==> src/rtl/ntt_stage_sched.sv <==
// ntt_stage_sched: in-place NTT butterfly sequencer for one PE; NTT_SCHED_HOLD_EN adds an issue-stall input hold
`ifndef DATA_SIZE_ARB
`define DATA_SIZE_ARB 32
`endif
module ntt_stage_sched #(
  parameter int LOGN   = 8,
  parameter int RD_LAT = 1,
  parameter int PE_LAT = 4
) (
  input  logic                      clk,
  input  logic                      reset,
  input  logic                      start,
`ifdef NTT_SCHED_HOLD_EN
  input  logic                      hold,
`endif
  input  logic [`DATA_SIZE_ARB-1:0] q_cfg,
  output logic [`DATA_SIZE_ARB-1:0] q,
  output logic                      rd_en,
  output logic [LOGN-1:0]           rd_top_addr,
  output logic [LOGN-1:0]           rd_bot_addr,
  output logic [LOGN-1:0]           tw_addr,
  output logic                      wr_en,
  output logic [LOGN-1:0]           wr_top_addr,
  output logic [LOGN-1:0]           wr_bot_addr,
  output logic [LOGN-1:0]           stage,
  output logic                      busy,
  output logic                      done
);
  localparam int N = 1 << LOGN;
  localparam int TOT_LAT = RD_LAT + PE_LAT;
  localparam logic [LOGN-1:0] ONE = LOGN'(1);
  localparam logic [LOGN-1:0] HALF0 = LOGN'(N / 2);
  localparam logic [LOGN-1:0] LAST_B = LOGN'(N / 2 - 1);
  localparam logic [LOGN-1:0] LAST_S = LOGN'(LOGN - 1);
  localparam logic [7:0] LAST_D = 8'(TOT_LAT - 1);

  typedef enum logic [1:0] {S_IDLE, S_ISSUE, S_DRAIN, S_DONE} state_t;
  state_t st, st_n;
  logic [LOGN-1:0] s, b, half, j, g, top;
  logic [7:0] dcnt;
  logic stall;
  logic vp [TOT_LAT];
  logic [LOGN-1:0] tp [TOT_LAT];
  logic [LOGN-1:0] bp [TOT_LAT];

`ifdef NTT_SCHED_HOLD_EN
  assign stall = hold;
`else
  assign stall = 1'b0;
`endif

  assign stage = s;
  assign busy = st != S_IDLE;
  assign wr_en = vp[TOT_LAT-1];
  assign wr_top_addr = tp[TOT_LAT-1];
  assign wr_bot_addr = bp[TOT_LAT-1];

  // butterfly addressing: group g, offset j within group, span half
  always_comb begin
    half = HALF0 >> s;
    j = b & (half - ONE);
    g = b >> (LAST_S - s);
    top = (g << (LOGN - int'(s))) | j;
    rd_top_addr = (st == S_ISSUE) ? top : '0;
    rd_bot_addr = (st == S_ISSUE) ? top + half : '0;
    tw_addr = (st == S_ISSUE) ? (ONE << s) + g : '0;
  end

  // next state, read strobe and done pulse
  always_comb begin
    st_n = st;
    rd_en = 1'b0;
    done = 1'b0;
    case (st)
      S_IDLE:  st_n = start ? S_ISSUE : S_IDLE;
      S_ISSUE: begin
        rd_en = !stall;
        st_n = (!stall && b == LAST_B) ? S_DRAIN : S_ISSUE;
      end
      S_DRAIN: st_n = (dcnt == LAST_D) ? ((s == LAST_S) ? S_DONE : S_ISSUE) : S_DRAIN;
      default: begin
        done = 1'b1;
        st_n = S_IDLE;
      end
    endcase
  end

  // state, counters and latched modulus
  always_ff @(posedge clk or negedge reset) begin
    if (!reset) begin
      st <= S_IDLE;
      s <= '0;
      b <= '0;
      dcnt <= '0;
      q <= '0;
    end else begin
      st <= st_n;
      if (st == S_IDLE && start) begin
        q <= q_cfg;
        s <= '0;
        b <= '0;
      end
      if (rd_en) b <= (b == LAST_B) ? '0 : b + ONE;
      dcnt <= (st == S_DRAIN) ? dcnt + 8'd1 : '0;
      if (st == S_DRAIN && st_n == S_ISSUE) s <= s + ONE;
    end
  end

  // read-to-write delay line matching memory plus PE latency
  always_ff @(posedge clk or negedge reset) begin
    if (!reset) begin
      for (int i = 0; i < TOT_LAT; i++) begin
        vp[i] <= 1'b0;
        tp[i] <= '0;
        bp[i] <= '0;
      end
    end else begin
      vp[0] <= rd_en;
      tp[0] <= rd_top_addr;
      bp[0] <= rd_bot_addr;
      for (int i = 1; i < TOT_LAT; i++) begin
        vp[i] <= vp[i-1];
        tp[i] <= tp[i-1];
        bp[i] <= bp[i-1];
      end
    end
  end
endmodule
==> config.mk <==
export PLATFORM = asap7
export DESIGN_NAME = ntt_stage_sched
export DESIGN_NICKNAME = d
export VERILOG_FILES = /design/src/rtl/ntt_stage_sched.sv
export SDC_FILE = /design/constraint.sdc
export NUM_CORES = 1
export LEC_CHECK = 0
export BUFFER_PORTS_ARGS = -buffer_cell BUFx3_ASAP7_75t_R
export CORE_MARGIN = 2
export CORE_UTILIZATION = 40
export CORNER = WC
export CTS_BUF_LIST = BUFx4_ASAP7_75t_R
export DETAILED_ROUTE_END_ITERATION = 8
export MAX_ROUTING_LAYER = M5
export SLEW_MARGIN = 20
export SYNTH_ARGS = -nofsm -noshare
export SYNTH_HDL_FRONTEND = slang
export SYNTH_SLANG_ARGS = --single-unit
==> constraint.sdc <==
# times in ps, capacitances in fF
create_clock -name clk -period 825 [get_ports clk]
set_clock_uncertainty 10 [all_clocks]
set_input_delay 165 -clock clk [delete_from_list [all_inputs] [get_ports clk]]
set_output_delay 165 -clock clk [all_outputs]
set_load 2 [all_outputs]
Yosys cells after proc, flatten, opt, wreduce, memory -nomap -nowiden
Index checks and enable logic that the tools add are counted.
Widths: inputs -> output; s select.
{"block": "word_totals", "ff_bits": 143, "inputBits": 35, "output_inout_bits": 84, "word_cells": 62}
{"block": "op_classes", "n_addsub": 8, "n_eq_ne": 6, "shifts": 4, "n_mux": 15, "n_bitwise": 2, "n_reduce_logical": 7}
{"op": "$mux 8", "n": 8}
{"op": "$shl 8x32->8", "n": 1}
{"op": "$add 8x1->8 const B", "n": 3}
{"op": "$add 8x8->8", "n": 2}
{"op": "$eq 8x3->1 const B", "n": 2}
{"op": "$sub 4x8->9 const A", "n": 1}
{"op": "$and 8x8->8", "n": 1}
{"op": "$eq 8x7->1 const B", "n": 1}
{"op": "$or 8x8->8", "n": 1}
{"op": "$shl 1x8->8 const A", "n": 1}
{"op": "$shr 8x8->8", "n": 1}
{"op": "$shr 8x8->8 const A", "n": 1}
{"op": "$sub 3x8->8 const A", "n": 1}
{"op": "$sub 8x1->8 const B", "n": 1}
{"op": "$mux 2", "n": 3}
{"op": "$pmux 2 s3", "n": 1}
{"op": "$reduce_bool 2->1", "n": 3}
{"op": "$eq 2x1->1 const B", "n": 2}
{"op": "$mux 1", "n": 3}
{"op": "$reduce_or 3->1", "n": 1}
{"op": "$eq 2x2->1 const B", "n": 1}
{"op": "$logic_and 1x1->1", "n": 2}
{"op": "$logic_not 2->1", "n": 1}

Depth between registers and ports, before layout
Gate-level depths: netlist (run 1).
{"block": "logic_depth", "word_depth": 7, "mapped_depth": 12}

Worst setup path after synthesis (run 1)
Ideal clock, no wire load.
{"block": "synth_timing", "path_type": "register -> output", "start": "reg s[5], in the netlist stage[5]", "end": "out rd_bot_addr[6]", "arrival_ps": 512.2, "required_ps": 650.0, "path_slack_ps": 137.8, "path_stages_with_launch": 9, "path_cell_list": "DFFASRHQNx1 AND5x2 AO21x1 BUFx6f AND2x4 AO221x2 AO33x2 AO21x2 AO21x2"}
{"block": "synth_via", "elab_chain_len": 6, "elab_cells_between_ends": 10, "cone_classes": "4 x add/sub; 3 x shift; 1 x mux; 2 x bitwise"}
{"item": "start: declaration", "line_no": "39", "rtl": "logic [LOGN-1:0] s, b, half, j, g, top;"}
{"item": "start signal: assignment", "line_no": "105", "rtl": "if (st == S_DRAIN && st_n == S_ISSUE) s <= s + ONE;"}
{"item": "$sub 3x8->8 / $shr 8x8->8 (equally long branches)", "line_no": "62, 60"}
{"item": "$shr 8x8->8 / $sub 8x1->8 (equally long branches)", "line_no": "62, 61"}
{"item": "$shl 8x32->8 / $and 8x8->8 (equally long branches)", "line_no": "63, 61"}
{"item": "$or 8x8->8", "line_no": "63", "rtl": "top = (g << (LOGN - int'(s))) | j;"}
{"item": "$add 8x8->8 *", "line_no": "65", "rtl": "rd_bot_addr = (st == S_ISSUE) ? top + half : '0;"}
{"item": "$mux 8 *", "line_no": "65"}
{"item": "end: declaration", "line_no": "20", "rtl": "output logic [LOGN-1:0] rd_bot_addr,"}
Mark *: on every way between the ends. The rest lies on a longest branch, timed or not.

Worst setup path after layout (run 1)
{"block": "layout_timing", "start": "reg s[5], in the netlist stage[5]", "end": "out rd_bot_addr[4]"}
Same word-level chain as after synthesis.

==> reports/qor.txt, run 1 <==
Status -> complete, no violations
Clock latency on the worst-skew pair -> 111 ps
Switching pwr -> 0.000160 W
Setup Crit Path Kind -> register to primary output
Total Wirelength -> 1.91 mm
Crit. End Element -> primary output
Most frequent cells in the layout -> DFFASRHQNx1, TIEHIx1, INVx1
FF-to-FF Start -> stage[5]
Tcrit/Tclk final -> 98.0%
# H-tree levels -> 4
Mapped Cells -> 650
WL M2 -> 702 µm
Core area -> 233 µm²
Largest net degree at the start of global routing -> 78
Detailed placement HPWL -> 1.40 mm
Post-Syn Area -> 95.6 µm²
Boundary Pins -> 119
Vias per std cell -> 6.13
Yosys top cell area share -> 56.7%
TritonCTS sink count -> 143
Fmax -> 1240 MHz
Worst Max-Slew Pin Slew -> 217 ps
Routed WL per cell -> 1.84 µm
GRT overflow -> 0
Combinational share of power -> 33.6%
Longest Clk Path Bufs -> 2
Row cnt -> 56
Final worst slack -> 16.3 ps
Avg Inst Size Synth -> 0.147 µm²
Setup TNS -> 0 ps
Leak -> 1210 nW
Reg clk slew, reported paths -> 37 ps
Hold buffers post-CTS -> 0
Placed Cells -> 979
Layout filler cell count -> 1287
Simple-gate share of the synthesized area -> 15.3%
Largest family of logic cells by synthesized area -> simple AND/OR/NAND/NOR gates
Pwr Total -> 0.000490 W
Top post-synthesis cells by area -> DFFASRHQNx1, INVx1, AO21x1
Gr usage total -> 7.84%
Power per cell area -> 4160 nW/µm²
Worst Hold Class -> input pin to asynchronous set/reset pin
Port Buffer Count -> 118
Starting density of the core -> 41.1%
Unrepaired setup endpoints after global routing -> yes
Final min period -> 809 ps
Sequential fraction of the synthesis area -> 56.7%
Clock Power Share -> 19.5%
Initial DRC count -> 240
Count of pins over their slew limit -> 0
CP max FO -> 6
Worst Setup Start Kind -> register
Max Cap Violations -> 0
CTS tree -> built
Xor/xnor cell area share of the yosys netlist -> 1.85%
Vias post-DR -> 6371
Footprint of the multi-input gates -> 30.8 µm²
Nets -> 949
Max_slew headroom -> 32.2%
FF+latch area -> 54.2 µm²
Die ar. -> 379 µm²
Hold Slack -> 48.1 ps
CP startpoint -> stage[5]
Layout Cells excl Fill -> 1039
Die width -> 19.5 µm
Root Driver -> BUFx4
Maximum vdd ir drop -> 1.63 mV
Vias in the first global route -> 5691
Highest routed layer -> M5
Net switching fraction of the power -> 32.6%
Internal power -> 0.000329 W
Post-synth cell types -> 35
Antenna fix cells -> 0
# setup viols final -> 0
Residual DRC -> 0
Compound-Gate Fraction of Synth Area -> 15.0%
Post-Place Worst Slack -> 81.9 ps
Global-route wire length before repair -> 2.96 mm
Flops & latches, synth -> 143
Worst EP arrival -> 634 ps
Synthesis-to-layout area growth -> 23.1%
Fin. Hold Viols -> 0
Fraction of layout instances using a drive strength above 1 -> 30.2%
Initial DRT Pass Iterations -> 4
Detail Route Antenna Nets -> 0
CP Data Required Time -> 650 ps
Num CTS Buffers -> 17
DR WL M3 -> 951 µm
M4 wire len -> 150 µm
Flop pwr share -> 46.9%
Routability cong. -> 0.632
Area share of fa/ha/maj cells after synthesis -> 0%
Warnings, synthesis -> 1
Die outline height -> 19.5 µm
Area leader, netlist -> DFFASRHQNx1
==> worst paths after layout <==
path	to	slack [ps]	cells after the start
worst max-delay path	rd_bot_addr[4]	16	8
worst min-delay path	q[6]	48	1
worst max register to register	stage[5]	238	8
worst min register to register	bp[8]	48	1
max in group asynchronous	bp[29]	561	2
min in group clk	bp[8]	48	1
==> synthesized netlist by cell type (all sizes together) <==
library cell / count
DFFASRHQN: 143
INV: 141
AO21: 64
BUF: 56
NOR2: 48
AND3: 27
NAND2: 25
OA21: 24
AND2: 22
AO32: 15
OR3: 13
OA211: 11
AND4: 9
OAI21: 9
OR2: 9
AO221: 6
XNOR2: 6
XOR2: 5
AOI21: 4
AND5: 3
NOR3: 2
OR4: 2
AO22: 1
AO31: 1
AO33: 1
AOI211: 1
OAI22: 1
TIEHI: 1
==> cell type report <==
cell class	instances	share of cell area, %
Sequential cell	143	46.0
Multi-Input combinational cell	309	26.2
Timing Repair Buffer	159	11.9
Tie cell	143	5.31
Inverter	141	5.27
Tap cell	112	2.77
Clock buffer	20	1.73
Clock inverter	12	0.755
==> power groups by stage <==
stage,sequential (W),clock (W),combinational (W)
final,0.000230,0.0000956,0.000164
after global routing,0.000233,0.000104,0.000175
after CTS,0.000232,0.0000985,0.000161
after detailed placement,0.000236,0,0.000160
after global placement,0.000235,0,0.000158
after floorplan,0.000231,0,0.000112
==> repair_timing <==
| item | in CTS | in global routing |
|---|---|---|
| cloned | 0 | 1 |
| pin swaps | 1 | 10 |
| setup endpoints to repair | 15 | 8 |
| setup buffers | 9 | 18 |
| resized for setup | 6 | 12 |
==> through the flow <==
stage / area (µm²) / util [%]
6_report: 118 / 50.6
5_1_grt: 118 / 50.6
4_1_cts: 116 / 49.8
3_5_place_dp: 112 / 48.2
3_3_place_gp: 112 / 48.2
2_1_floorplan: 102 / -
==> registers in the layout (all words and copies together), names as in the netlist <==
register     cells
q               32
wr_bot_addr      8
bp              32
wr_top_addr      8
tp              32
wr_en            1
b                8
dcnt             8
st               2
stage            8
vp               4
==> worst max-delay path: stages (launching register included) <==
cell and delay (ps):
DFFASRHQNx1 124, AND5x2 55, AO21x2 49, OA211x2 64, AO221x1 60, AO32x1 53, OR3x1 46, OA21x2 42
BUFx6f 28
==> kinds of logic (layout without fill, tap and decap cells) <==
logic type,count (synthesis),after routing
flops,143,143
other cells,1,143
simple gates,160,160
buf+inv,197,332
xor+xnor,11,11
compound gates,138,138
==> per-layer routing <==
layer / vias to the layer above / track usage [%]
M5: 0 / 2.62
M1: 2419 / -
M7: - / -
M4: 96 / 2.19
M6: 0 / -
M3: 343 / 12.1
M2: 3513 / 12.6
Note: power is estimated with default switching activity, not from simulation.
==> inputs of run 2 (changes only) <==
--- a/config.mk
+++ b/config.mk
@@ -10,8 +10,11 @@
 export CORE_UTILIZATION = 40
 export CORNER = WC
 export CTS_BUF_LIST = BUFx4_ASAP7_75t_R
+export CTS_CLUSTER_SIZE = 16
 export DETAILED_ROUTE_END_ITERATION = 8
 export MAX_ROUTING_LAYER = M5
+export RECOVER_POWER = 100
+export SETUP_SLACK_MARGIN = 10.0
 export SLEW_MARGIN = 20
 export SYNTH_ARGS = -nofsm -noshare
 export SYNTH_HDL_FRONTEND = slang
==> reports/qor.txt, run 2 (same netlist as run 1, synthesis figures left out) <==
Crit. End Element -> primary output (unchanged)
Maximum vdd ir drop -> 1.59 mV (was 1.63 mV)
Hold Crit Depth -> 1
Vias per std cell -> 6.13 (about the same)
# H-tree levels -> 4 (unchanged)
Most frequent cells in the layout -> DFFASRHQNx1, TIEHIx1, INVx1 (unchanged)
Max Cap Violations -> 0 (unchanged)
Worst Hold Class -> register to register (was input pin to asynchronous set/reset pin)
Hold_sp -> bp[16]
Root Driver -> BUFx4 (unchanged)
Total Wirelength -> 1.92 mm (was 1.91 mm)
Global-route wire length before repair -> 2.97 mm (was 2.96 mm)
FF-to-FF Start -> stage[5] (unchanged)
CP Data Required Time -> 650 ps (about the same)
Slowest-stage cell, CP -> DFFASRHQNx1 (unchanged)
Synthesis-to-layout area growth -> 21.3% (was 23.1%)
Hold EP -> bp[8]
Die outline height -> 19.5 µm (unchanged)
Post-DP Area -> 112 µm² (unchanged)
CP max FO -> 6 (unchanged)
Status -> finished with violations (was complete, no violations)
Worst EP arrival -> 636 ps (was 634 ps)
Initial DRT Pass Iterations -> 4 (unchanged)
Num CTS Buffers -> 17 (unchanged)
Fin. Hold Viols -> 0 (unchanged)
Reg-to-reg setup timing slack -> 236 ps (was 238 ps)
CTS tree -> built (unchanged)
Antenna fix cells -> 0 (unchanged)
R2R depth -> 8 (unchanged)
Die ar. -> 379 µm² (unchanged)
Worst Setup Start Kind -> register (unchanged)
Util after Layout -> 49.9% (was 50.6%)
Critical path, cell by cell -> AND5x2, AO21x2, OA211x2, AO221x1, AO32x1, OR3x1, OA21x2, BUFx6f (unchanged)
Core area -> 233 µm² (unchanged)
Fmax -> 1230 MHz (was 1240 MHz)
Routability cong. -> 0.632 (unchanged)
Fraction of layout instances using a drive strength above 1 -> 29.7% (was 30.2%)
Worst stage delay on the critical path -> 124 ps (about the same)
Row cnt -> 56 (unchanged)
Family with the most delay on the worst path -> compound AO/OA/AOI/OAI gates (unchanged)
Detail Route Antenna Nets -> 0 (unchanged)
Count of pins over their slew limit -> 146 (was 0)
Largest registers -> bp: 32 flops, q: 32 flops, tp: 32 flops (unchanged)
Vias post-DR -> 6323 (was 6371)
Unrepaired setup endpoints after global routing -> yes (unchanged)
Worst r2r dst -> stage[5] (unchanged)
Reg clk slew, reported paths -> 37 ps (about the same)
Tcrit/Tclk final -> 98.3% (was 98.0%)
Power per cell area -> 4140 nW/µm² (was 4160 nW/µm²)
Detailed placement HPWL -> 1.40 mm (unchanged)
GRT overflow -> 0 (unchanged)
Residual DRC -> 0 (unchanged)
Hold buffers post-CTS -> 0 (unchanged)
Setup Crit Path Kind -> register to primary output (unchanged)
Vias in the first global route -> 5724 (was 5691)
Final min period -> 811 ps (was 809 ps)
Worst Max-Slew Pin Slew -> 491 ps (was 217 ps)
Gr usage total -> 7.85% (was 7.84%)
Leak -> 1140 nW (was 1210 nW)
Max_slew headroom -> -53.4% (was 32.2%)
CP Buf/Inv Count -> 1 (unchanged)
# setup viols final -> 0 (unchanged)
Pwr Total -> 0.000480 W (was 0.000490 W)
Starting density of the core -> 41.1% (unchanged)
Die width -> 19.5 µm (unchanged)
Initial DRC count -> 256 (was 240)
Clock latency on the worst-skew pair -> 111 ps (about the same)
Failing checks -> max-slew violations
Boundary Pins -> 119 (unchanged)
Longest Clk Path Bufs -> 2 (unchanged)
Largest net degree at the start of global routing -> 78 (unchanged)
Port Buffer Count -> 118 (unchanged)
TritonCTS sink count -> 143 (unchanged)
Nets -> 942 (was 949)
Fin area -> 116 µm² (was 118 µm²)
Routed WL per cell -> 1.86 µm (was 1.84 µm)
==> run 2: changes by cell type in the layout (fill, tap and decap cells not counted) <==
cell | before | now
BUFx3 | 123 | 50
BUFx2 | 27 | 95
BUFx4f | 2 | 0
BUFx4 | 20 | 21
BUFx6f | 6 | 5
INVx2 | 4 | 5
INVx3 | 8 | 7
==> run 2: power by group <==
| group | internal, W | total (W) | switching (W) |
|---|---|---|---|
| logic | 0.0000754 | 0.000155 | 0.0000786 |
| clock network | 0.0000385 | 0.0000953 | 0.0000568 |
| registers | 0.000206 | 0.000230 | 0.0000237 |
| total | 0.000320 | 0.000480 | 0.000159 |
==> run 2: how the worst max path moves through the flow <==
stage | endpoint | cells past startpoint | startpoint
final | rd_bot_addr[4] | 8 | stage[5]
after global routing | rd_bot_addr[4] | 8 | stage[5]
after CTS | rd_top_addr[3] | 8 | stage[2]
after detailed placement | rd_bot_addr[4] | 8 | stage[6]
after global placement | rd_bot_addr[4] | 8 | stage[6]
after floorplan | rd_bot_addr[6] | 8 | stage[5]
==> run 2: metrics by stage <==
step	setup slack (ps)	setup TNS [ps]	hold WS, ps	std cells
global placement	92.9	0	57.3	979
detailed placement	81.9	0	57.7	979
CTS	10.6	0	48.6	1023
finish	13.9	0	48.3	1032
floorplan	138	0	57.2	792
global route	-7.73	-28.9	48.5	1032
==> run 2: final cells by class <==
type,count,area [µm²]
tie cells,143,6.25
multi-input cells,309,30.8
well taps,112,3.27
clock buffers,20,2.04
fillers,1327,117
inverters,141,6.20
repair buffers,152,12.3
clock inverters,12,0.889
flip-flops and latches,143,54.2
==> run 2: worst reg2reg max path, stage delays in order, from the launching register on <==
cell and delay, ps:
DFFASRHQNx1 124, AND4x2 51, BUFx2 43, NAND2x1 37, OR2x2 66, AND3x1 89, INVx1 60, OR4x1 69
NAND2x1 19
==> run 2: what timing repair did <==
action	4_1_cts	5_1_grt
endpoints found under the setup margin	17	9
gates cloned	0	1
setup buffers	12	8
resized for setup	11	5
pin swaps	3	12
==> run 2: layer usage <==
layer  vias to the layer above  routed length, µm  GRT usage, %
M1                        2405                  -             -
M5                           0                110          2.60
M6                           0                  0             -
M3                         333                963          12.2
M2                        3487                699          12.5
M7                           -                  0             -
M4                          98                143          2.19
==> inputs of run 3 (changes only) <==
--- a/config.mk
+++ b/config.mk
@@ -5,6 +5,7 @@
 export SDC_FILE = /design/constraint.sdc
 export NUM_CORES = 1
 export LEC_CHECK = 0
+export ABC_AREA = 1
 export BUFFER_PORTS_ARGS = -buffer_cell BUFx3_ASAP7_75t_R
 export CORE_MARGIN = 2
 export CORE_UTILIZATION = 40
==> reports/qor.txt, run 3 <==
Mapped Cells -> 676 (was 650)
Antenna fix cells -> 0 (unchanged)
M4 wire len -> 133 µm (was 143 µm)
Final worst slack -> -31.7 ps (was 13.9 ps)
Leak -> 1270 nW (was 1140 nW)
Power per cell area -> 3890 nW/µm² (was 4140 nW/µm²)
Synth top cells by count -> INVx1, DFFASRHQNx1, NOR2x1 (was DFFASRHQNx1, INVx1, AO21x1)
Boundary Pins -> 119 (unchanged)
Residual DRC -> 0 (unchanged)
Starting density of the core -> 40.8% (was 41.1%)
Count of pins over their slew limit -> 127 (was 146)
Root Driver -> BUFx4 (unchanged)
Worst Hold Class -> input pin to asynchronous set/reset pin (was register to register)
# setup viols final -> 17 (was 0)
Sequential fraction of the synthesis area -> 55.5% (was 56.7%)
Synthesis-to-layout area growth -> 24.2% (was 21.3%)
Reg-to-reg setup timing slack -> 223 ps (was 236 ps)
Vias post-DR -> 6259 (was 6323)
Most frequent cells in the layout -> INVx1, DFFASRHQNx1, TIEHIx1 (was DFFASRHQNx1, TIEHIx1, INVx1)
CP max FO -> 8 (was 6)
Total Wirelength -> 1.84 mm (was 1.92 mm)
Pwr Total -> 0.000471 W (was 0.000480 W)
Worst Max-Slew Pin Slew -> 425 ps (was 491 ps)
Fin. Hold Viols -> 0 (unchanged)
Area leader, netlist -> DFFASRHQNx1 (unchanged)
# H-tree levels -> 4 (unchanged)
Flops & latches, synth -> 143 (unchanged)
Routability cong. -> 0.672 (was 0.632)
Warnings, synthesis -> 1 (unchanged)
Most frequent cell after synthesis -> INVx1 (was DFFASRHQNx1)
Status -> finished with violations (unchanged)
Top post-synthesis cells by area -> DFFASRHQNx1, INVx1, NOR2x1 (was DFFASRHQNx1, INVx1, AO21x1)
Die width -> 19.6 µm (was 19.5 µm)
Port Buffer Count -> 118 (unchanged)
Layout filler cell count -> 1368 (was 1327)
Final min period -> 857 ps (was 811 ps)
Fmax -> 1170 MHz (was 1230 MHz)
Hold Slack -> 25.3 ps (was 48.3 ps)
Clock latency on the worst-skew pair -> 113 ps (was 111 ps)
Max_slew headroom -> -32.9% (was -53.4%)
Setup Crit Path Kind -> register to primary output (unchanged)
CP Data Required Time -> 650 ps (about the same)
Initial DRT Pass Iterations -> 4 (unchanged)
CTS tree -> built (unchanged)
Gr usage total -> 7.66% (was 7.85%)
Post-synth cell types -> 30 (was 35)
Die outline height -> 19.6 µm (was 19.5 µm)
Highest routed layer -> M5 (unchanged)
Failing checks -> max-slew violations, negative setup slack (was max-slew violations)
Global-route wire length before repair -> 2.92 mm (was 2.97 mm)
Tcrit/Tclk final -> 104% (was 98.3%)
Largest net degree at the start of global routing -> 84 (was 78)
Longest Clk Path Bufs -> 2 (unchanged)
Post-Syn Area -> 97.6 µm² (was 95.6 µm²)
Die ar. -> 385 µm² (was 379 µm²)
Worst Setup Start Kind -> register (unchanged)
Initial DRC count -> 172 (was 256)
WL M2 -> 665 µm (was 699 µm)
TritonCTS sink count -> 143 (unchanged)
Routed WL per cell -> 1.70 µm (was 1.86 µm)
Fraction of layout instances using a drive strength above 1 -> 25.8% (was 29.7%)
Setup TNS -> -359 ps (was 0 ps)
Largest registers -> bp: 32 flops, q: 32 flops, tp: 32 flops (unchanged)
Unrepaired setup endpoints after global routing -> yes (unchanged)
Row cnt -> 57 (was 56)
Synth async-reset ratio -> 100% (unchanged)
Synth Flop Type -> DFFASRHQNx1 (unchanged)
Hold buffers post-CTS -> 0 (unchanged)
Vias in the first global route -> 5612 (was 5724)
Max Cap Violations -> 0 (unchanged)
Nets -> 990 (was 942)
Commonest non-fill, non-tap cell in the layout -> INVx1
Crit. End Element -> primary output (unchanged)
Maximum vdd ir drop -> 1.66 mV (was 1.59 mV)
Yosys top cell area share -> 55.5% (was 56.7%)
Detail Route Antenna Nets -> 0 (unchanged)
Vias per std cell -> 5.78 (was 6.13)
Detailed placement HPWL -> 1.39 mm (was 1.40 mm)
Reg clk slew, reported paths -> 43 ps (was 37 ps)
Avg Inst Size Synth -> 0.144 µm² (was 0.147 µm²)
Num CTS Buffers -> 17 (unchanged)
Worst EP arrival -> 682 ps (was 636 ps)
Core area -> 239 µm² (was 233 µm²)
GRT overflow -> 0 (unchanged)
DR WL M3 -> 926 µm (was 963 µm)
## run 3: cell types whose count changed after synthesis, sizes merged, moves of 11 or more
cell,before,now
INV,141,169
AO32,15,4
NAND2,25,50
OAI21,9,35
AO21,64,45
AOI21,4,40
BUF,56,40
NOR2,48,71
## run 3: worst max-delay path, stage by stage, from the launching register on
cell and delay, ps:
DFFASRHQNx1 119, NAND2x2 37, NOR2x2 28, NAND2x2 45, AOI21x1 43, NAND2x1 38
AND2x2 39, OAI21x1 25, AOI21x1 26, NOR2x1 29, INVx1 19, OAI21x1 17
AOI21x1 32, NOR2x1 30, BUFx3 36
## run 3: layer usage
layer	up-vias	track usage, %
M1	2438	-
M2	3458	12.4
M3	271	11.8
M4	92	2.09
M5	0	2.60
M6	0	-
M7	-	-
## run 3: final timing paths
| kind | from | endpoint | cells past startpoint |
|---|---|---|---|
| worst max register to register | stage[7] | tp[37] | 14 |
| max in group asynchronous | reset | dcnt[3] | 3 |
| worst max-delay path | stage[6] | rd_top_addr[7] | 14 |
| worst min register to register | bp[21] | bp[13] | 1 |
| min in group clk | bp[21] | bp[13] | 1 |
| worst min-delay path | reset | q[4] | 1 |
## run 3: area by class of cell
type | instances | area, µm² | share of cell area, %
timing repair buffer | 158 | 13.2 | 10.9
clock buffer | 17 | 1.74 | 1.43
inverter | 169 | 7.52 | 6.21
multi-input combinational | 323 | 33.0 | 27.2
sequential | 143 | 54.2 | 44.7
tap | 114 | 3.32 | 2.74
clock inverter | 15 | 2.03 | 1.67
tie | 143 | 6.25 | 5.16
## run 3: what timing repair did
action,4_1_cts,5_1_grt
gates resized for setup,1,8
setup buffers,17,8
pin swaps,11,8
endpoints found under the setup margin,21,21
## run 3: report_power, final
group          switching (W)  internal, W  leakage (nW)  total, W
sequential         0.0000213     0.000203           313  0.000225
clock              0.0000646    0.0000371          50.8  0.000102
combinational      0.0000774    0.0000662           901  0.000144
## run 3: logic make-up (layout without fill, tap and decap cells)
group | count (synthesis) | in the layout | synth area share, %
DFF | 143 | 143 | 55.5
other | 1 | 143 | 0.0448
buffers and inverters | 209 | 359 | 10.8
and+or+nand+nor | 172 | 172 | 16.7
AOI/OAI and AO/OA | 142 | 142 | 15.4
xor gates and xnor gates | 9 | 9 | 1.48
## run 3: metrics by stage
| step | worst slack, ps | util [%] | cell area (µm²) | cells |
|---|---|---|---|---|
| after floorplan | 135 | - | 104 | 818 |
| final | -31.7 | 50.6 | 121 | 1082 |
| after CTS | -43.9 | 50.4 | 121 | 1070 |
| after global routing | -66.5 | 50.6 | 121 | 1082 |
| after detailed placement | 49.2 | 48.2 | 115 | 1021 |
| after global placement | 57.2 | 48.2 | 115 | 1021 |
